This run uses the ASAP7 PDK with modified .lib files. The gates' delay, capacitance and power values were changed, so the results differ from those of the original ASAP7. The other PDK files (.lef, .gds, wire RC) are unchanged.

--- config.mk ---
export PLATFORM = asap7
export DESIGN_NAME = pc_rr_scheduler
export DESIGN_NICKNAME = d
export VERILOG_FILES = /design/src/rtl/pc_rr_scheduler.sv
export SDC_FILE = /design/constraint.sdc
export NUM_CORES = 1
export LEC_CHECK = 0
export BC_NLDM_LIB_FILES = /design/modified/asap7sc7p5t_AO_RVT_FF_nldm_211120.lib /design/modified/asap7sc7p5t_INVBUF_RVT_FF_nldm_220122.lib /design/modified/asap7sc7p5t_OA_RVT_FF_nldm_211120.lib /design/modified/asap7sc7p5t_SIMPLE_RVT_FF_nldm_211120.lib /design/modified/asap7sc7p5t_SEQ_RVT_FF_nldm_220123.lib
export BUFFER_PORTS_ARGS = -buffer_cell BUFx3_ASAP7_75t_R
export CAP_MARGIN = 20
export CORE_MARGIN = 1.5
export CORE_UTILIZATION = 45
export CORNER = BC
export CTS_CLUSTER_SIZE = 12
export DETAILED_ROUTE_END_ITERATION = 10
export PLACE_DENSITY = 0.66
export SLEW_MARGIN = 15
export SYNTH_ARGS = -nofsm -noshare
export SYNTH_HDL_FRONTEND = slang
export SYNTH_SLANG_ARGS = --single-unit
--- constraint.sdc ---
# times in ps, capacitances in fF
create_clock -name clk -period 1375 [get_ports clk]
set_clock_uncertainty 15 [all_clocks]
set_input_delay 137.5 -clock clk [delete_from_list [all_inputs] [get_ports clk]]
set_output_delay 137.5 -clock clk [all_outputs]
set_load 0.5 [all_outputs]
--- src/rtl/pc_rr_scheduler.sv ---
// Program counter with an OS context and NPROC round-robin process slots.
// Processes run for a time quantum, then are pre-empted back to the OS with their PC saved.
module pc_rr_scheduler #(
  parameter int unsigned ADDR_WIDTH = 5,
  parameter int unsigned NPROC      = 4,
  parameter int unsigned PID_W      = 2,
  parameter int unsigned QUANT_W    = 16,
  localparam int unsigned DW        = 2 ** ADDR_WIDTH
) (
  input  logic                  clk,
  input  logic                  reset,
  input  logic [DW-1:0]         next_pc,
  input  logic                  io_wait,
  input  logic                  enter,
  input  logic                  dispatch,
  input  logic [PID_W-1:0]      dispatch_pid,
  input  logic [DW-1:0]         dispatch_base,
  input  logic                  halt,
  input  logic [QUANT_W-1:0]    time_quantum,
  output logic [DW-1:0]         pc_out,
  output logic [DW-1:0]         base_addr,
  output logic [DW-1:0]         mem_addr,
  output logic [PID_W-1:0]      cur_pid,
  output logic                  in_os,
  output logic [NPROC-1:0]      slot_valid,
  output logic                  quantum_exp,
  output logic [ADDR_WIDTH-1:0] r31,
  output logic [ADDR_WIDTH-1:0] r28
);

  localparam logic [0:0] OS_RUN   = 1'b0;
  localparam logic [0:0] PROC_RUN = 1'b1;

  localparam logic [ADDR_WIDTH-2:0] R31_LO = {(ADDR_WIDTH - 1){1'b1}};
  localparam logic [ADDR_WIDTH-2:0] R28_LO = {{(ADDR_WIDTH - 3){1'b1}}, 2'b00};

  logic [0:0]         state_q, state_d;
  logic [DW-1:0]      pc_q, pc_d;
  logic [DW-1:0]      base_q, base_d;
  logic [DW-1:0]      mem_q, mem_d;
  logic [PID_W-1:0]   pid_q, pid_d;
  logic [DW-1:0]      os_ret_q, os_ret_d;
  logic [NPROC-1:0]   valid_q, valid_d;
  logic [DW-1:0]      saved_q [NPROC];
  logic [DW-1:0]      saved_d [NPROC];
  logic [QUANT_W-1:0] cnt_q, cnt_d;
  logic               qexp_q, qexp_d;
  logic               enter_prev_q, enter_prev_d;

  logic               step;
  logic [QUANT_W-1:0] quant_eff;

  // An I/O instruction only advances when enter has changed level since the last release.
  assign step      = !io_wait || (enter != enter_prev_q);
  assign quant_eff = (time_quantum == '0) ? QUANT_W'(1) : time_quantum;

  always_comb begin
    state_d      = state_q;
    pc_d         = pc_q;
    base_d       = base_q;
    mem_d        = mem_q;
    pid_d        = pid_q;
    os_ret_d     = os_ret_q;
    valid_d      = valid_q;
    saved_d      = saved_q;
    cnt_d        = cnt_q;
    qexp_d       = 1'b0;
    enter_prev_d = enter_prev_q;

    if (step) begin
      if (io_wait) begin
        enter_prev_d = enter;
      end
      unique case (state_q)
        OS_RUN: begin
          if (dispatch) begin
            os_ret_d = next_pc;
            pc_d     = valid_q[dispatch_pid] ? saved_q[dispatch_pid] : next_pc;
            base_d   = dispatch_base << 2;
            mem_d    = dispatch_base + DW'(16);
            pid_d    = dispatch_pid;
            cnt_d    = QUANT_W'(1);
            state_d  = PROC_RUN;
          end else begin
            pc_d = next_pc;
          end
        end
        PROC_RUN: begin
          if (halt || (cnt_q >= quant_eff)) begin
            // Halt frees the slot; expiry keeps it resumable from the next instruction.
            valid_d[pid_q] = !halt;
            saved_d[pid_q] = halt ? '0 : next_pc;
            qexp_d         = !halt;
            pc_d           = os_ret_q;
            base_d         = '0;
            mem_d          = '0;
            pid_d          = '0;
            cnt_d          = QUANT_W'(1);
            state_d        = OS_RUN;
          end else begin
            pc_d = next_pc;
            if (cnt_q != '1) begin
              cnt_d = cnt_q + QUANT_W'(1);
            end
          end
        end
        default: state_d = OS_RUN;
      endcase
    end
  end

  always_ff @(posedge clk or posedge reset) begin
    if (reset) begin
      state_q      <= OS_RUN;
      pc_q         <= '0;
      base_q       <= '0;
      mem_q        <= '0;
      pid_q        <= '0;
      os_ret_q     <= '0;
      valid_q      <= '0;
      cnt_q        <= QUANT_W'(1);
      qexp_q       <= 1'b0;
      enter_prev_q <= 1'b0;
      for (int i = 0; i < int'(NPROC); i++) begin
        saved_q[i] <= '0;
      end
    end else begin
      state_q      <= state_d;
      pc_q         <= pc_d;
      base_q       <= base_d;
      mem_q        <= mem_d;
      pid_q        <= pid_d;
      os_ret_q     <= os_ret_d;
      valid_q      <= valid_d;
      cnt_q        <= cnt_d;
      qexp_q       <= qexp_d;
      enter_prev_q <= enter_prev_d;
      saved_q      <= saved_d;
    end
  end

  assign pc_out      = pc_q;
  assign base_addr   = base_q;
  assign mem_addr    = mem_q;
  assign cur_pid     = pid_q;
  assign in_os       = (state_q == OS_RUN);
  assign slot_valid  = valid_q;
  assign quantum_exp = qexp_q;
  assign r31         = {~in_os, R31_LO};
  assign r28         = {~in_os, R28_LO};

endmodule

--- asap7_excerpts/config.mk ---
# Some lines of asap7/config.mk
# The design's config.mk overrides what is set with ?=.
export DONT_USE_CELLS          = *x1p*_ASAP7* *xp*_ASAP7*
export DONT_USE_CELLS          += SDF* ICG*
export IO_PLACER_H             ?= M4
export IO_PLACER_V             ?= M5
export PLACE_DENSITY ?= 0.60
export MIN_ROUTING_LAYER       ?= M2
export MIN_CLK_ROUTING_LAYER   ?= M4
export MAX_ROUTING_LAYER       ?= M7
--- asap7_excerpts/tech.lef ---
# Some lines of asap7/lef/asap7_tech_1x_201209.lef
LAYER M1
  TYPE ROUTING ;
  DIRECTION VERTICAL ;
  PITCH 0.036 ;
  WIDTH 0.018 ;
END M1
LAYER M2
  TYPE ROUTING ;
  DIRECTION HORIZONTAL ;
  WIDTH 0.018 ;
  PITCH 0.045 0.036 ;
END M2
LAYER M3
  TYPE ROUTING ;
  DIRECTION VERTICAL ;
  PITCH 0.036 ;
  WIDTH 0.018 ;
END M3
LAYER M4
  TYPE ROUTING ;
  DIRECTION HORIZONTAL ;
  PITCH 0.048 ;
  WIDTH 0.024 ;
END M4
LAYER M5
  TYPE ROUTING ;
  DIRECTION VERTICAL ;
  PITCH 0.048 ;
  WIDTH 0.024 ;
END M5
LAYER M6
  TYPE ROUTING ;
  DIRECTION HORIZONTAL ;
  PITCH 0.064 ;
  WIDTH 0.032 ;
END M6
LAYER M7
  TYPE ROUTING ;
  DIRECTION VERTICAL ;
  PITCH 0.064 ;
  WIDTH 0.032 ;
  TYPE ROUTING ;
  DIRECTION VERTICAL ;
END M7
# Some lines of asap7/lef/asap7sc7p5t_28_R_1x_220121a.lef
SITE asap7sc7p5t
  CLASS CORE ;
  SIZE 0.054 BY 0.270 ;
END asap7sc7p5t
--- asap7_excerpts/setRC.tcl ---
# Some lines of asap7/setRC.tcl
# Resistance in kohm and capacitance in fF, per um of wire. Final timing uses extracted values instead.
set_layer_rc -layer M2 -resistance 4.62311E-02 -capacitance 1.84542E-01
set_layer_rc -layer M3 -resistance 3.63251E-02 -capacitance 1.53955E-01
set_layer_rc -layer M4 -resistance 2.03083E-02 -capacitance 1.89434E-01
set_layer_rc -layer M5 -resistance 1.93005E-02 -capacitance 1.71593E-01
set_layer_rc -layer M6 -resistance 1.18619E-02 -capacitance 1.76146E-01
set_layer_rc -layer M7 -resistance 1.25311E-02 -capacitance 1.47030E-01
set_wire_rc -signal -resistance 3.23151E-02 -capacitance 1.73323E-01
set_wire_rc -clock -resistance 5.13971E-02 -capacitance 1.44549E-01
--- asap7_excerpts/modified/cells.lib ---
/* Modified .lib (not the original ASAP7 values) */
/* Excerpt of the modified library that the flow read. Cells: for some kinds of gate, the type with
   the most total area after synthesis (run 1). It also covers part of the worst setup path after
   layout (run 1). Some of that path's arcs have their delay table, with only the index points near
   the path's slews and loads. Of an arc's conditions, only those that set its delay on the path are
   kept. Further tables are examples, with their first few index points only. All files have the
   units and conditions of the first. Everything else is left out. */
/* /design/modified/asap7sc7p5t_AO_RVT_FF_nldm_211120.lib (modified) */
library (asap7sc7p5t_AO_RVT_FF_nldm_211120) {
  delay_model : table_lookup;
  capacitive_load_unit (1,ff);
  leakage_power_unit : "1pW";
  time_unit : "1ps";
  voltage_unit : "1V";
  nom_voltage : 0.77;
  lu_table_template (delay_template_7x7_x1) {
    variable_1 : input_net_transition;
    variable_2 : total_output_net_capacitance;
  }
  cell (AO21x1_ASAP7_75t_R) {
    area : 0.08748;
    leakage_power () {
      value : 66.4322;
    }
    pin (Y) {
      direction : output;
      function : "(A1 * A2) + (B)";
    }
    pin (A1) {
      direction : input;
      capacitance : 0.868011;
    }
    pin (A2) {
      direction : input;
      capacitance : 0.887842;
    }
    pin (B) {
      direction : input;
      capacitance : 0.888248;
    }
  }
  cell (AO221x1_ASAP7_75t_R) {
    area : 0.1458;
    pin (Y) {
      direction : output;
      function : "(A1 * A2) + (B1 * B2) + (C)";
      timing () {
        related_pin : "C";
        timing_sense : positive_unate;
        timing_type : combinational;
        when : "(A1 * !A2 * B1 * !B2)";
        cell_fall (delay_template_7x7_x1) {
          index_1 ("10, 20, 40");
          index_2 ("0.72, 1.44, 2.88");
          values ( \
            "26.7448, 29.8605, 35.0185", \
            "29.483, 32.5899, 37.7561", \
            "34.1335, 37.3045, 42.5861" \
          );
        }
      }
    }
    pin (A1) {
      direction : input;
      capacitance : 0.734157;
    }
    pin (A2) {
      direction : input;
      capacitance : 0.686297;
    }
    pin (B1) {
      direction : input;
      capacitance : 0.798609;
    }
    pin (B2) {
      direction : input;
      capacitance : 0.75262;
    }
    pin (C) {
      direction : input;
      capacitance : 0.748177;
    }
  }
}
/* /design/modified/asap7sc7p5t_INVBUF_RVT_FF_nldm_220122.lib (modified) */
library (asap7sc7p5t_INVBUF_RVT_FF_nldm_211120) {
  lu_table_template (delay_template_7x7_x1) {
    variable_1 : input_net_transition;
    variable_2 : total_output_net_capacitance;
  }
  cell (BUFx2_ASAP7_75t_R) {
    area : 0.0729;
    leakage_power () {
      value : 73.9318;
    }
    pin (Y) {
      direction : output;
      function : "A";
    }
    pin (A) {
      direction : input;
      capacitance : 0.617435;
    }
  }
  cell (BUFx3_ASAP7_75t_R) {
    area : 0.08748;
    pin (Y) {
      direction : output;
      function : "A";
      timing () {
        related_pin : "A";
        timing_sense : positive_unate;
        timing_type : combinational;
        cell_fall (delay_template_7x7_x1) {
          index_1 ("80, 160");
          index_2 ("11.52, 23.04, 46.08, 92.16");
          values ( \
            "62.0202, 77.1015, 106.517, 164.817", \
            "77.8091, 92.9821, 122.196, 180.587" \
          );
        }
      }
    }
    pin (A) {
      direction : input;
      capacitance : 0.742059;
    }
  }
  cell (INVx1_ASAP7_75t_R) {
    area : 0.04374;
    leakage_power () {
      value : 26.093;
    }
    pin (Y) {
      direction : output;
      function : "!A";
      timing () {
        related_pin : "A";
        timing_sense : negative_unate;
        timing_type : combinational;
        cell_rise (delay_template_7x7_x1) {
          index_1 ("5, 10, 20");
          index_2 ("0.72, 1.44, 2.88");
          values ( \
            "5.61139, 7.74504, 11.9231", \
            "7.20825, 9.56193, 13.7211", \
            "9.46811, 12.5945, 17.521" \
          );
        }
      }
    }
    pin (A) {
      direction : input;
      capacitance : 0.758925;
    }
  }
}
/* /design/modified/asap7sc7p5t_OA_RVT_FF_nldm_211120.lib (modified) */
library (asap7sc7p5t_OA_RVT_FF_nldm_211120) {
  lu_table_template (delay_template_7x7_x1) {
    variable_1 : input_net_transition;
    variable_2 : total_output_net_capacitance;
  }
  power_lut_template (power_template_7x7_x1) {
    variable_1 : input_transition_time;
    variable_2 : total_output_net_capacitance;
  }
  cell (OAI21x1_ASAP7_75t_R) {
    area : 0.11664;
    leakage_power () {
      value : 92.4903;
    }
    pin (Y) {
      direction : output;
      function : "(!A1 * !A2) + (!B)";
      timing () {
        related_pin : "B";
        timing_sense : negative_unate;
        timing_type : combinational;
        when : "(!A1 * A2)";
        cell_rise (delay_template_7x7_x1) {
          index_1 ("20, 40, 80");
          index_2 ("0.72, 1.44, 2.88");
          values ( \
            "10.8884, 13.4664, 17.5669", \
            "14.3109, 17.8166, 23.41", \
            "19.1513, 23.7561, 31.2081" \
          );
        }
      }
      internal_power () {
        related_pin : "B";
        when : "(!A1 * A2)";
        rise_power (power_template_7x7_x1) {
          index_1 ("5, 10, 20");
          index_2 ("0.72, 1.44");
          values ( \
            "0.766646, 0.78147", \
            "0.748886, 0.757831", \
            "0.749098, 0.755887" \
          );
        }
      }
    }
    pin (A1) {
      direction : input;
      capacitance : 1.74729;
    }
    pin (A2) {
      direction : input;
      capacitance : 1.52128;
    }
    pin (B) {
      direction : input;
      capacitance : 1.94423;
    }
  }
}
/* /design/modified/asap7sc7p5t_SIMPLE_RVT_FF_nldm_211120.lib (modified) */
library (asap7sc7p5t_SIMPLE_RVT_FF_nldm_250407) {
  lu_table_template (delay_template_7x7) {
    variable_1 : input_net_transition;
    variable_2 : total_output_net_capacitance;
  }
  power_lut_template (power_template_7x7) {
    variable_1 : input_transition_time;
    variable_2 : total_output_net_capacitance;
  }
  cell (AND2x2_ASAP7_75t_R) {
    area : 0.08748;
    cell_leakage_power : 59.4032;
    leakage_power () {
      value : 59.4032;
    }
    pin (Y) {
      direction : output;
      function : "(A * B)";
      timing () {
        related_pin : "A";
        timing_sense : positive_unate;
        timing_type : combinational;
        cell_rise (delay_template_7x7) {
          index_1 ("5, 10, 20");
          index_2 ("1.44, 2.88");
          values ( \
            "17.152, 20.0889", \
            "18.2968, 21.2309", \
            "20.34, 23.2897" \
          );
        }
      }
    }
    pin (A) {
      direction : input;
      capacitance : 0.667322;
    }
    pin (B) {
      direction : input;
      capacitance : 0.680873;
    }
  }
  cell (NAND2x1_ASAP7_75t_R) {
    area : 0.08748;
    cell_leakage_power : 85.4367;
    leakage_power () {
      value : 85.4367;
    }
    pin (Y) {
      direction : output;
      function : "(!A) + (!B)";
      timing () {
        related_pin : "A";
        timing_sense : negative_unate;
        timing_type : combinational;
        cell_rise (delay_template_7x7) {
          index_1 ("5, 10");
          index_2 ("0.72, 1.44");
          values ( \
            "11.3222, 14.2455", \
            "13.7152, 16.656" \
          );
        }
      }
    }
    pin (A) {
      direction : input;
      capacitance : 1.10056;
    }
    pin (B) {
      direction : input;
      capacitance : 1.10216;
    }
  }
  cell (NOR2x1_ASAP7_75t_R) {
    area : 0.08748;
    cell_leakage_power : 37.157;
    leakage_power () {
      value : 37.157;
    }
    pin (Y) {
      direction : output;
      function : "(!A * !B)";
      timing () {
        related_pin : "A";
        timing_sense : negative_unate;
        timing_type : combinational;
        cell_rise (delay_template_7x7) {
          index_1 ("5, 10");
          index_2 ("0.72, 1.44, 2.88");
          values ( \
            "7.2763, 9.30214, 13.2644", \
            "8.58328, 10.6738, 14.6559" \
          );
        }
      }
    }
    pin (A) {
      direction : input;
      capacitance : 1.10033;
    }
    pin (B) {
      direction : input;
      capacitance : 1.11523;
    }
  }
  cell (OR3x1_ASAP7_75t_R) {
    area : 0.08748;
    cell_leakage_power : 67.7102;
    leakage_power () {
      value : 67.7102;
    }
    pin (Y) {
      direction : output;
      function : "(A) + (B) + (C)";
      internal_power () {
        related_pin : "C";
        rise_power (power_template_7x7) {
          index_1 ("5, 10");
          index_2 ("0.72, 1.44, 2.88");
          values ( \
            "0.418991, 0.432703, 0.443956", \
            "0.408561, 0.419464, 0.432378" \
          );
        }
      }
    }
    pin (A) {
      direction : input;
      capacitance : 0.627547;
    }
    pin (B) {
      direction : input;
      capacitance : 0.58866;
    }
    pin (C) {
      direction : input;
      capacitance : 0.620417;
    }
  }
  cell (OR5x1_ASAP7_75t_R) {
    area : 0.11664;
    pin (Y) {
      direction : output;
      function : "(A) + (B) + (C) + (D) + (E)";
      timing () {
        related_pin : "C";
        timing_sense : positive_unate;
        timing_type : combinational;
        cell_fall (delay_template_7x7) {
          index_1 ("10, 20, 40");
          index_2 ("1.44, 2.88");
          values ( \
            "45.3693, 52.2726", \
            "47.7705, 54.6705", \
            "52.2203, 59.1698" \
          );
        }
      }
    }
    pin (A) {
      direction : input;
      capacitance : 0.544646;
    }
    pin (B) {
      direction : input;
      capacitance : 0.501579;
    }
    pin (C) {
      direction : input;
      capacitance : 0.499655;
    }
    pin (D) {
      direction : input;
      capacitance : 0.500045;
    }
    pin (E) {
      direction : input;
      capacitance : 0.539183;
    }
  }
  cell (TIEHIx1_ASAP7_75t_R) {
    area : 0.04374;
    cell_leakage_power : 0.78701;
    leakage_power () {
      value : 0.78701;
    }
    pin (H) {
      direction : output;
      function : "1";
    }
  }
  cell (XNOR2x1_ASAP7_75t_R) {
    area : 0.17496;
    pin (Y) {
      direction : output;
      function : "(A * B) + (!A * !B)";
      timing () {
        related_pin : "A";
        timing_sense : positive_unate;
        timing_type : combinational;
        when : "B";
        cell_fall (delay_template_7x7) {
          index_1 ("80, 160");
          index_2 ("0.72, 1.44");
          values ( \
            "36.4985, 38.9811", \
            "46.454, 49.2435" \
          );
        }
      }
    }
    pin (A) {
      direction : input;
      capacitance : 2.38733;
    }
    pin (B) {
      direction : input;
      capacitance : 2.41292;
    }
  }
  cell (XNOR2x2_ASAP7_75t_R) {
    area : 0.16038;
    cell_leakage_power : 117.317;
    leakage_power () {
      value : 117.317;
    }
    pin (Y) {
      direction : output;
      function : "(A * B) + (!A * !B)";
    }
    pin (A) {
      direction : input;
      capacitance : 1.53678;
    }
    pin (B) {
      direction : input;
      capacitance : 1.44036;
    }
  }
}
/* /design/modified/asap7sc7p5t_SEQ_RVT_FF_nldm_220123.lib (modified) */
library (asap7sc7p5t_SEQ_RVT_FF_nldm_220123) {
  lu_table_template (delay_template_7x7) {
    variable_1 : input_net_transition;
    variable_2 : total_output_net_capacitance;
  }
  power_lut_template (passive_power_template_7x1) {
    variable_1 : input_transition_time;
  }
  cell (DFFASRHQNx1_ASAP7_75t_R) {
    area : 0.37908;
    leakage_power () {
      value : 163.977;
    }
    pin (QN) {
      direction : output;
      function : "IQN";
      timing () {
        related_pin : "CLK";
        timing_sense : non_unate;
        timing_type : rising_edge;
        cell_fall (delay_template_7x7) {
          index_1 ("10, 20");
          index_2 ("5.76, 11.52, 23.04");
          values ( \
            "92.1006, 116.802, 160.859", \
            "96.5607, 121.257, 165.306" \
          );
        }
      }
    }
    pin (CLK) {
      direction : input;
      capacitance : 0.654098;
      internal_power () {
        when : "(!D * !RESETN * !SETN * !QN)";
        rise_power (passive_power_template_7x1) {
          index_1 ("5, 10, 20");
          values ( \
            "0.464955, 0.458227, 0.451711" \
          );
        }
      }
    }
    pin (D) {
      direction : input;
      capacitance : 0.810458;
    }
    pin (RESETN) {
      direction : input;
      capacitance : 1.04378;
    }
    pin (SETN) {
      direction : input;
      capacitance : 1.5138;
    }
    ff (IQN,IQNN) {
      clear : "!SETN";
      clocked_on : "CLK";
      next_state : "!D";
      preset : "!RESETN";
    }
  }
}
(results with the modified .lib)
# Word-level counts from Yosys, hierarchy flattened
# Index checks and enable logic that the tools add are counted.
# Widths: inputs -> output; s select.
totals:
  in_bits: 88
  word_cells: 78
  reg_bits: 281
classes:
  addsub: 2
  magnitude_cmp: 7
  n_mux: 35
  reduce_logical: 12
  eq_ne: 5
  bitwise: 3
ops:
  columns: ["operator", "count"]
  rows:
  - ["$mux 32", 10]
  - ["$pmux 32 s2", 3]
  - ["$bwmux 128", 1]
  - ["$bmux 32 s2", 1]
  - ["$demux 32 s2", 1]
  - ["$mux 16", 4]
  - ["$add 32x5->32 const B", 1]
  - ["$pmux 16 s2", 1]
  - ["$add 16x1->16 const B", 1]
  - ["$ge 16x16->1", 1]
  - ["$logic_not 16->1", 1]
  - ["$ne 16x16->1 const B", 1]
  - ["$reduce_and 3->1", 4]
  - ["$mux 1", 7]
  - ["$ge 3x3->1 const B", 2]
  - ["$lt 2x3->1 const B", 2]
  - ["$not 2->3", 2]
  - ["$bwmux 4", 1]
  - ["$mux 2", 2]
  - ["$pmux 2 s2", 1]
  - ["$lt 3x1->1 const B", 1]
  - ["$ne 3x1->1 const B", 1]
  - ["$bmux 1 s2", 1]
  - ["$demux 1 s2", 1]
  - ["other kinds (10)", 13]

# Longest topological paths before layout
# Gate-level depths: netlist (run 1).
logic_depth:
  word_depth: 7
  depth_mapped: 11

# Worst setup path before layout (run 1)
# No wires, ideal clock.
synth_path:
  kind: "input to register"
  start: "input port dispatch_pid[1]"
  end: "register pc_q[0] (netlist: pc_out[0])"
  n_path_buf: 3
  cell_stages: 9
  path_slack_ps: 883.3
  required_ps: 1332.0
  setup_ps: 28.0
  arrival_time_ps: 448.7
  cell_sequence: "BUFx2 NAND2x1 OA211x2 OA21x2 NAND2x1 BUFx2 BUFx3 NAND3x1 AOI22x1"
synth_via:
  elab_chain_len: 7
synth_lines:
  columns: ["element", "line", "text"]
  rows:
  - ["from (decl)", "16", "input logic [PID_W-1:0] dispatch_pid,"]
  - ["$not 2->3 (not written as such)", "78", "pc_d = valid_q[dispatch_pid] ? saved_q[dispatch_pid] : next_pc;"]
  - ["$bmux 32 s2", "78", null]
  - ["$mux 32 (not written as such) (2 in series)", "78", null]
  - ["$mux 32 *", "78", null]
  - ["$mux 32 *", "76", "if (dispatch) begin"]
  - ["$pmux 32 s2 *", "74", "unique case (state_q)"]
  - ["to (signal assigned)", "129", "pc_q <= pc_d;"]
  - ["to (decl)", "38", "logic [DW-1:0] pc_q, pc_d;"]
# Every way passes the cells marked *; elsewhere a longest branch is shown, timed or not. The select of a mux whose other input is x is not followed.
# A chain may end at the register's enable or synchronous reset.

# Worst setup path after layout (run 1)
layout_path:
  start: "register cnt_q[10]"
  end: "register saved_q[73] (netlist name)"
layout_via:
  elab_chain_len: 3
layout_lines:
  columns: ["element", "line", "text"]
  rows:
  - ["from (decl)", "46", "logic [QUANT_W-1:0] cnt_q, cnt_d;"]
  - ["from (signal assigned)", "135", "cnt_q <= cnt_d;"]
  - ["$ge 16x16->1", "89", "if (halt || (cnt_q >= quant_eff)) begin"]
  - ["$logic_or 1x1->1", "89", null]
  - ["$reduce_and 3->1 (no source line)", null, null]
  - ["to (signal assigned)", "138", "saved_q <= saved_d;"]
  - ["to (decl)", "44", "logic [DW-1:0] saved_q [NPROC];"]
# Every way passes these cells.

# Cells and area after synthesis (run 1), for the excerpt's cell types
synth_cells_by_type:
  columns: ["lib_cell", "count", "area_um2"]
  rows:
  - ["DFFASRHQNx1", 275, 104.247]
  - ["OAI21x1", 166, 19.362]
  - ["OR3x1", 147, 12.860]
  - ["NAND2x1", 105, 9.185]
  - ["INVx1", 171, 7.480]
  - ["BUFx2", 95, 6.926]
  - ["XNOR2x2", 36, 5.774]
  - ["AND2x2", 54, 4.724]
  - ["AO21x1", 38, 3.324]
  - ["BUFx3", 20, 1.750]
  - ["NOR2x1", 13, 1.137]
  - ["AO221x1", 3, 0.437]
  - ["OR5x1", 3, 0.350]
  - ["XNOR2x1", 1, 0.175]
  - ["TIEHIx1", 1, 0.044]
  - ["types not in the excerpt (28)", 350, 43.988]
  - ["total", 1478, 221.762]

# Worst setup path after layout (run 1), arc by arc
# Loads are pin plus wire capacitance. Wire resistance can move a delay away from a plain table lookup.
layout_path_start:
  kind: "register to register"
  launch_clk_at_ps: 129.9
layout_arcs:
  columns: ["lib_cell", "pins", "edges", "input_wire_delay_ps", "input_transition_ps", "output_load_fF", "cell_delay_ps", "out_arrival_ps"]
  rows:
  - ["DFFASRHQNx1", "CLK -> QN", "rise -> fall", 0.0, 19.0, 9.15, 110.0, 240.0]
  - ["XNOR2x1", "A -> Y", "fall -> fall", 0.3, 94.5, 0.93, 39.0, 279.3]
  - ["AO221x1", "C -> Y", "fall -> fall", 0.1, 26.4, 1.85, 35.5, 314.9]
  - ["OR5x1", "C -> Y", "fall -> fall", 0.2, 18.8, 2.38, 51.8, 366.9]
  - ["OR3x2", "C -> Y", "fall -> fall", 0.3, 27.7, 5.25, 46.4, 413.6]
  - ["AO31x2", "A3 -> Y", "fall -> fall", 1.0, 28.3, 26.71, 47.6, 462.2]
  - ["BUFx3", "A -> Y", "fall -> fall", 3.9, 97.8, 30.78, 79.3, 545.4]
  - ["BUFx3", "A -> Y", "fall -> fall", 16.5, 113.2, 61.70, 125.0, 687.0]
  - ["OR3x1", "A -> Y", "fall -> fall", 19.2, 197.8, 1.99, 69.3, 775.5]
  - ["OAI21x1", "B -> Y", "fall -> rise", 0.1, 24.5, 1.07, 13.0, 788.6]
layout_capture:
  arrival_time_ps: 788.8
  required_ps: 1457.3
  path_slack_ps: 668.6

(results with the modified .lib)
==> impl_metrics.yaml, run 1 <==
floorplanning:
  die-area_um2: 635
  rows: 81
  io_pins: 202
  fp.dieW_um: 25.2
  initial_utilization_pct: 45.8
  core_area_um2: 484
  fp.dieH_um: 25.2
setup_path:
  critPathSlowestCell: "BUFx3"
  worstPathCellList: "XNOR2x1, AO221x1, OR5x1, OR3x2, AO31x2, BUFx3, BUFx3, OR3x1, OAI21x1"
  crit_fanout: 78
  end_kind: "flop"
  cp-start-kind: "flop"
  cp_data_required_time_ps: 1457
  cpPeakStageDelay_ps: 125
  crit_type: "reg2reg"
  cp_data_arrival_time_ps: 789
  crit_top_cell: "BUFx3"
clock_network:
  cts-resized-gates: 0
  cts_max_level: 1
  clk_pin_slew_ps: 19
  cts_max_path_buffers: 3
  clock-sinks: 275
  cts_tree: "built"
  hold_buffers: 1
  cts_buffers: 26
  ctsRootBufferMaster: "BUFx8"
  post_cts.repair.setup_buffers: 0
  clock_latency_ps: 132
global_routing:
  grt_overflow: 0
  grt_max_degree: 83
  grt_pass1_wl_um: 8040
  grt_pass1_vias: 13682
  gr-usage-all-layers_pct: 9.71
route:
  routed-wl-m3_um: 2550
  wl_m4_um: 529
  drc: 0
  routed.top_layer: "M5"
  drt-m2-wl_um: 2040
  post_drt_wl_per_cell_um: 2.58
  vias: 15628
  drt_iter0_markers: 346
  vias_per_cell: 7.67
  drt-total-wl_um: 5250
  dr.pass1.iters: 4
  postRouteAntennaNets: 0
place:
  place_inst: 2006
  placedInstanceArea_um2: 246
  finalWeightedCongestion: 0.562
  dp_hpwl_um: 3460
  portBuffers: 191
  dp_slack_ps: 597
power_and_ir_drop:
  ir_drop_mv: 1.74
  p_leak_nw: 108
  power_density_nw_per_um2: 6270
timing:
  worst_slew_pin_slew_ps: 252
  hold_viol_final: 0
  setup_viol: 0
  fmax_mhz: 1420
  tns_ps: 0
  layout_setup_ws_ps: 669
  rsz0062_at_grt: "no"
  slew_headroom_pct: 21.1
  period_minus_slack_ps: 706
  slew_viol_final: 0
  finalCritPeriodShare_pct: 51.4
synthesis:
  synth_top_area_share_pct: 47.0
  synth_compound_area_share_pct: 23.7
  synth_adder_area_share_pct: 0
  synth_top_area_cell: "DFFASRHQNx1"
  synth_flop_cell: "DFFASRHQNx1"
  synth_area_um2: 222
  synth_cell_types: 43
  synth_area_leaders: "DFFASRHQNx1, OAI21x1, OR3x1, NAND2x1, OAI22x1"
  async_flop_share_pct: 100
  synth_comb_area_leader: "compound AO/OA/AOI/OAI gates"
  ys_ff_latch: 275
  synth_xor_area_share_pct: 3.04
  ys_seq_area_share_pct: 47.0
  avgSynthCellArea_um2: 0.150
  postSynthCellCount: 1478
  yosys_warnings: 1
  synth-simple-area-share_pct: 17.5
flow_run:
  cap_violations: 0
finish:
  layout_commonest_cell: "TIEHIx1"
  fill_cells: 2424
  final_cell_area_um2: 255
  syn_to_final_growth_pct: 15.1
  fin_nets: 1963
  drive_gt1_share_pct: 27.7
  fin_cells: 2037
  final_cell_mix: "TIEHIx1, DFFASRHQNx1, BUFx3"
  final_util_pct: 52.7
  antennaDiodeCount: 0
run_status:
  outcome: "complete, no violations"
min_path:
  worst_hold_path_type: "in2reg"
-- final timing paths --
kind / start / end / slack [ps] / cells after the start
setup reg to reg: cnt_q[10]$_DFFE_PP0P_ / saved_q[73]$_DFFE_PP0P_ / 669 / 9
min in group asynchronous: reset / base_addr[15]$_DFFE_PP0P_ / 12 / 2
setup / recovery: cnt_q[10]$_DFFE_PP0P_ / saved_q[73]$_DFFE_PP0P_ / 669 / 9
hold reg to reg: pc_out[0]$_DFFE_PP0P_ / pc_out[0]$_DFFE_PP0P_ / 49 / 1
max in group asynchronous: reset / saved_q[50]$_DFFE_PP0P_ / 1027 / 4
hold / removal: dispatch_base[3] / mem_addr[3]$_DFFE_PP0P_ / 5 / 3
-- sequential cells by signal, indices dropped and copies added, names as in the netlist --
register,flops
base_addr,26
cnt_q,16
cur_pid,2
enter_prev_q,1
mem_addr,32
os_ret_q,32
pc_out,32
quantum_exp,1
saved_q,128
slot_valid,4
state_q,1
-- kinds of logic after synthesis --
kind of cell    after synthesis
compound gates              439
simple gates                420
buf+inv                     300
flops                       275
xor+xnor                     42
other cells                   2
-- worst max-delay path, delay by kind of cell (launching register included) --
kind / cells / cell delay (ps)
AOI/OAI and AO/OA: 3 / 96
buffers and inverters: 2 / 204
DFF: 1 / 110
xor gates and xnor gates: 1 / 39
and+or+nand+nor: 3 / 168
-- routing by layer --
metal  track usage, %  up-vias
M1                  -     5499
M4               1.98      134
M7                  0        -
M5               1.62        0
M3               19.6     1003
M2               24.3     8992
M6                  0        0
-- area by class of cell --
cell class              count  area [um^2]  area share [%]
clock inverters             1        0.379           0.148
repair buffers            215         19.6            7.68
flip-flops and latches    275          104            40.8
inverters                 171         7.52            2.95
well taps                 162         4.72            1.85
clock buffers              27         8.00            3.14
tie cells                 285         12.5            4.88
multi-input cells         901         98.3            38.5
-- stage by stage --
stage	power, mW	hold WS, ps
after floorplan	1.18	46.9
after global placement	1.27	48.7
after detailed placement	1.27	49.4
after CTS	1.60	1.74
after global routing	1.64	0.667
final	1.60	5.00
-- power breakdown --
part / internal, mW / switching (mW) / total, mW
Combinational: 0.320 / 0.225 / 0.545
Clock: 0.200 / 0.136 / 0.336
Sequential: 0.602 / 0.117 / 0.719
Total: 1.12 / 0.479 / 1.60
-- Yosys cell counts (9+ instances only) --
library cell	number
AND2x2	54
AND3x1	29
AO21x1	38
AOI22x1	16
BUFx12f	9
BUFx2	95
BUFx3	20
DFFASRHQNx1	275
INVx1	171
NAND2x1	105
NAND3x1	16
NOR2x1	13
OA211x2	49
OA21x2	74
OA22x2	18
OAI21x1	166
OAI22x1	62
OR2x2	22
OR3x1	147
XNOR2x2	36
Power figures use the tool's default switching activity.
==> inputs of run 2 (changes only) <==
Settings changed: ABC_AREA set to 1.
Clock period 1375 ps to 704 ps, I/O delays scaled along.
(results with the modified .lib)
==> impl_metrics.yaml, run 2 <==
route:
  routed-wl-m3_um: 2970
  vias: 17808
  drt-total-wl_um: 5780
  dr.pass1.iters: 4
  drt-m2-wl_um: 2020
  post_drt_wl_per_cell_um: 2.21
  drt_iter0_markers: 346
  vias_per_cell: 6.80
  postRouteAntennaNets: 0
  drc: 0
  wl_m4_um: 631
timing:
  fmax_mhz: 1590
  layout_setup_ws_ps: 75.0
  slew_viol_final: 0
  worst_slew_pin_slew_ps: 278
  timing.hold.ws_ps: 8.06
  slew_headroom_pct: 13.2
  tns_ps: 0
  setup_viol: 0
  finalCritPeriodShare_pct: 89.3
  rsz0062_at_grt: "no"
  hold_viol_final: 0
  period_minus_slack_ps: 629
finish:
  drive_gt1_share_pct: 23.0
  layout_commonest_cell: "INVx1"
  syn_to_final_growth_pct: 21.3
  antennaDiodeCount: 0
  final_cell_mix: "INVx1, NOR2x1, TIEHIx1"
  top_register: "saved_q"
  final_util_pct: 55.0
  fin_cells: 2618
  fin_nets: 2536
  largest_reg_flops: 128
clock_network:
  cts_max_level: 1
  clock-sinks: 275
  ctsRootBufferMaster: "BUFx8"
  cts_max_path_buffers: 3
  cts_tree: "built"
  clock_latency_ps: 127
  cts_buffers: 26
  post_cts.repair.setup_buffers: 0
  clk_pin_slew_ps: 19
setup_path:
  worstPathCellList: "XNOR2x2, NOR2x2, NOR2x1, AO21x1, INVx1, NOR2x2, INVx2, AO21x1"
  r2r-end: "mem_addr[4]$_DFFE_PP0P_"
  cp_data_arrival_time_ps: 717
  critPathSlowestCell: "INVx2"
  end_kind: "flop"
  r2r_cells: 8
  r2r_start: "enter_prev_q$_DFFE_PP0P_"
  reg2reg_slack_ps: 75
  cpPeakStageDelay_ps: 126
  cp-start-kind: "flop"
  critPathBufInv: 2
  crit_type: "reg2reg"
  cp_data_required_time_ps: 792
  crit_family: "buffers and inverters"
  crit_fanout: 50
synthesis:
  synth_common_cells: "INVx1, NOR2x1, DFFASRHQNx1"
  synth_top_area_share_pct: 43.4
  ys_ff_latch: 275
  synth_area_um2: 240
  synth_area_leaders: "DFFASRHQNx1, AOI21x1, NOR2x1, AO21x1, INVx1"
  ys_seq_area_share_pct: 43.4
  synth.most_common_cell: "INVx1"
  async_flop_share_pct: 100
  synth_cell_types: 37
  synth_flop_cell: "DFFASRHQNx1"
  postSynthCellCount: 1821
  synth_top_area_cell: "DFFASRHQNx1"
  avgSynthCellArea_um2: 0.132
  yosys_warnings: 1
place:
  dp_hpwl_um: 3860
  portBuffers: 191
  dp_slack_ps: 81.4
  finalWeightedCongestion: 0.566
  place_inst: 2374
power_and_ir_drop:
  p_leak_nw: 114
  ir_drop_mv: 4.25
  power_density_nw_per_um2: 11800
floorplanning:
  die-area_um2: 681
  fp.dieW_um: 26.1
  initial_utilization_pct: 45.4
  io_pins: 202
  core_area_um2: 529
  fp.dieH_um: 26.1
  rows: 85
global_routing:
  grt_max_degree: 84
  grt_pass1_wl_um: 8990
  grt_overflow: 0
  gr-usage-all-layers_pct: 10.2
  grt_pass1_vias: 16451
min_path:
  min_path_cells: 5
  hold_path.startpoint: "dispatch_base[4]"
  worst_hold_path_type: "in2reg"
  holdPathEnd: "base_addr[6]$_DFFE_PP0P_"
flow_run:
  cap_violations: 0
run_status:
  outcome: "complete, no violations"
[run 2: how the worst max path moves through the flow]
stage,from,slack [ps],endpoint,cells after the start
after floorplan,reset,56,cnt_q[0]$_DFFE_PP1P_,1
after global placement,enter,84,cnt_q[6]$_DFFE_PP0P_,9
after detailed placement,enter,81,cnt_q[11]$_DFFE_PP0P_,9
after CTS,enter_prev_q$_DFFE_PP0P_,87,cnt_q[9]$_DFFE_PP0P_,8
after global routing,enter_prev_q$_DFFE_PP0P_,62,base_addr[15]$_DFFE_PP0P_,8
final,enter_prev_q$_DFFE_PP0P_,75,mem_addr[4]$_DFFE_PP0P_,8
[run 2: cell families after synthesis]
kind of cell	share of synthesized area, %
flops	43.4
xor+xnor	0.535
buf+inv	10.7
simple gates	22.4
other cells	0.0364
fa+ha+maj	0.164
compound gates	22.8
[run 2: metrics by stage]
stage	total power, mW	cell area, um^2
final	3.43	291
after global routing	3.53	291
after CTS	3.44	291
after detailed placement	2.74	267
after global placement	2.72	267
after floorplan	2.51	252
[run 2: worst min-delay path: stages]
cell and delay [ps]:
BUFx2 18, BUFx3 22, BUFx2 27, AND3x1 17, AO21x1 16
[run 2: cell type report]
| class | instances | area (um^2) |
|---|---|---|
| timing repair buffer | 438 | 36.0 |
| multi-input combinational | 1080 | 110 |
| sequential | 275 | 104 |
| fill | 2798 | 238 |
| tap | 170 | 4.96 |
| tie | 285 | 12.5 |
| inverter | 342 | 15.1 |
| clock buffer | 28 | 8.33 |
[run 2: power breakdown]
part | switching (mW) | total [mW] | internal, mW
Sequential | 0.160 | 1.40 | 1.24
Clock | 0.262 | 0.658 | 0.396
Combinational | 0.702 | 1.38 | 0.674
Total | 1.12 | 3.43 | 2.31
[run 2: layer usage]
layer	part of all wire [%]	track usage, %
M5	2.7	1.84
M4	11	2.10
M6	0	0
M7	0	0
M3	51	22.2
M2	35	23.5
[run 2: timing repair]
action | 4_1_cts | 5_1_grt
hold endpoints to repair | 330 | 0
setup endpoints to repair | 0 | 0
hold buffers | 216 | 0
==> inputs of run 3 (changes only) <==
Settings changed: BUFFER_PORTS_ARGS -buffer_cell BUFx3_ASAP7_75t_R to -buffer_cell BUFx2_ASAP7_75t_R.
(results with the modified .lib)
==> impl_metrics.yaml, run 3 (synthesis results as in run 2) <==
run_status:
  outcome: "complete, no violations"
timing:
  slew_headroom_pct: 24.2
  worst_slew_pin_slew_ps: 243
  period_minus_slack_ps: 606
  rsz0062_at_grt: "no"
  finalCritPeriodShare_pct: 86.1
  hold_viol_final: 0
  fmax_mhz: 1650
  setup_viol: 0
  slew_viol_final: 0
  tns_ps: 0
power_and_ir_drop:
  switchingPower_mw: 1.12
  seqPwrFrac_pct: 41.4
  p_leak_nw: 110
  clockPowerShare_pct: 19.6
  ir_drop_mv: 3.35
  p_sw_share_pct: 33.2
  internal_power_mw: 2.26
  p_total_mw: 3.38
  p_comb_share_pct: 39.0
  power_density_nw_per_um2: 11800
floorplanning:
  die-area_um2: 681
  initial_utilization_pct: 45.4
  fp.dieW_um: 26.1
  fp.dieH_um: 26.1
  io_pins: 202
  rows: 85
  core_area_um2: 529
route:
  postRouteAntennaNets: 0
  routed-wl-m3_um: 2940
  drt-m2-wl_um: 2040
  wl_m4_um: 615
  dr.pass1.iters: 4
  vias_per_cell: 6.91
  drt_iter0_markers: 275
  vias: 17922
  drt-total-wl_um: 5750
  drc: 0
  post_drt_wl_per_cell_um: 2.22
min_path:
  worst_hold_path_type: "in2reg"
  min_path_cells: 4
finish:
  layout_commonest_cell: "BUFx2"
  final_cell_area_um2: 287
  fin_cells: 2594
  syn_to_final_growth_pct: 19.7
  final_util_pct: 54.3
  top_register: "saved_q"
  fin_nets: 2512
  final_cell_mix: "BUFx2, INVx1, NOR2x1"
  antennaDiodeCount: 0
  drive_gt1_share_pct: 22.2
  largest_reg_flops: 128
setup_path:
  cp_data_arrival_time_ps: 691
  crit_type: "reg2reg"
  cp-start-kind: "flop"
  crit_fanout: 50
  end_kind: "flop"
  r2r_cells: 11
  cp_data_required_time_ps: 789
place:
  place_inst: 2375
  finalWeightedCongestion: 0.561
  portBuffers: 191
  placedInstanceArea_um2: 264
  dp_hpwl_um: 3870
global_routing:
  grt_pass1_wl_um: 8880
  grt_overflow: 0
  gr-usage-all-layers_pct: 10.1
  grt_pass1_vias: 16108
  grt_max_degree: 78
clock_network:
  clock_latency_ps: 128
  ctsRootBufferMaster: "BUFx8"
  clock-sinks: 275
  cts_max_path_buffers: 3
  clk_pin_slew_ps: 19
  cts_max_level: 1
  cts_tree: "built"
  cts_buffers: 26
  post_cts.repair.setup_buffers: 0
flow_run:
  cap_violations: 0
-- run 3: cell count changes in the layout (fill, tap and decap cells not counted), sizes merged --
cell / delta
BUF: -24
-- run 3: path summary, 6_finish.rpt --
kind / startpoint / endpoint / slack (ps)
max: cnt_q[4]$_DFFE_PP0P_ / mem_addr[5]$_DFFE_PP0P_ / 98
min: next_pc[14] / os_ret_q[14]$_DFFE_PP0P_ / 6
max reg2reg: cnt_q[4]$_DFFE_PP0P_ / mem_addr[5]$_DFFE_PP0P_ / 98
min reg2reg: mem_addr[31]$_DFFE_PP0P_ / mem_addr[31]$_DFFE_PP0P_ / 51
max in group asynchronous: reset / os_ret_q[8]$_DFFE_PP0P_ / 478
min in group asynchronous: reset / base_addr[23]$_DFFE_PP0P_ / 25
-- run 3: layout make-up --
class / instances / area (um^2)
Sequential cell: 275 / 104
Tap cell: 170 / 4.96
Tie cell: 285 / 12.5
Clock buffer: 28 / 8.33
Inverter: 342 / 15.1
Timing Repair Buffer: 414 / 32.1
Fill cell: 2630 / 242
Multi-Input combinational cell: 1080 / 110
-- run 3: routing by layer --
layer  track usage (%)  part of all wire (%)  up-vias
M7                   0                     0        -
M6                   0                     0        0
M5                1.82                   2.6        0
M4                1.96                    11      158
M3                21.6                    51     1181
M2                23.5                    36     9959
M1                   -                     -     6624
-- run 3: power groups by stage --
stage                     clock, mW  combinational (mW)  sequential [mW]
after floorplan                   0                1.09             1.42
after global placement            0                1.26             1.42
after detailed placement          0                1.27             1.42
after CTS                     0.666                1.32             1.40
after global routing          0.687                1.38             1.41
final                         0.661                1.32             1.40
-- run 3: critical path: stages (launching register included) --
cell and delay [ps]:
DFFASRHQNx1 91, OA22x2 42, NAND2x1 16, NOR2x1 11, NAND2x1 14, NOR2x1 14
NOR2x1 15, NOR2x2 18, NOR3x2 51, NOR2x2 96, INVx2 125, AO21x1 30
-- run 3: metrics by stage --
step,setup WS (ps),hold slack (ps)
after global routing,83.3,0.934
after floorplan,55.5,48.8
after global placement,109,50.4
final,97.9,5.69
after CTS,103,0.0208
after detailed placement,105,51.2
-- run 3: repair_timing --
item	CTS	global route
endpoints found under the hold margin	328	0
hold buffers	189	0
endpoints found under the setup margin	0	0
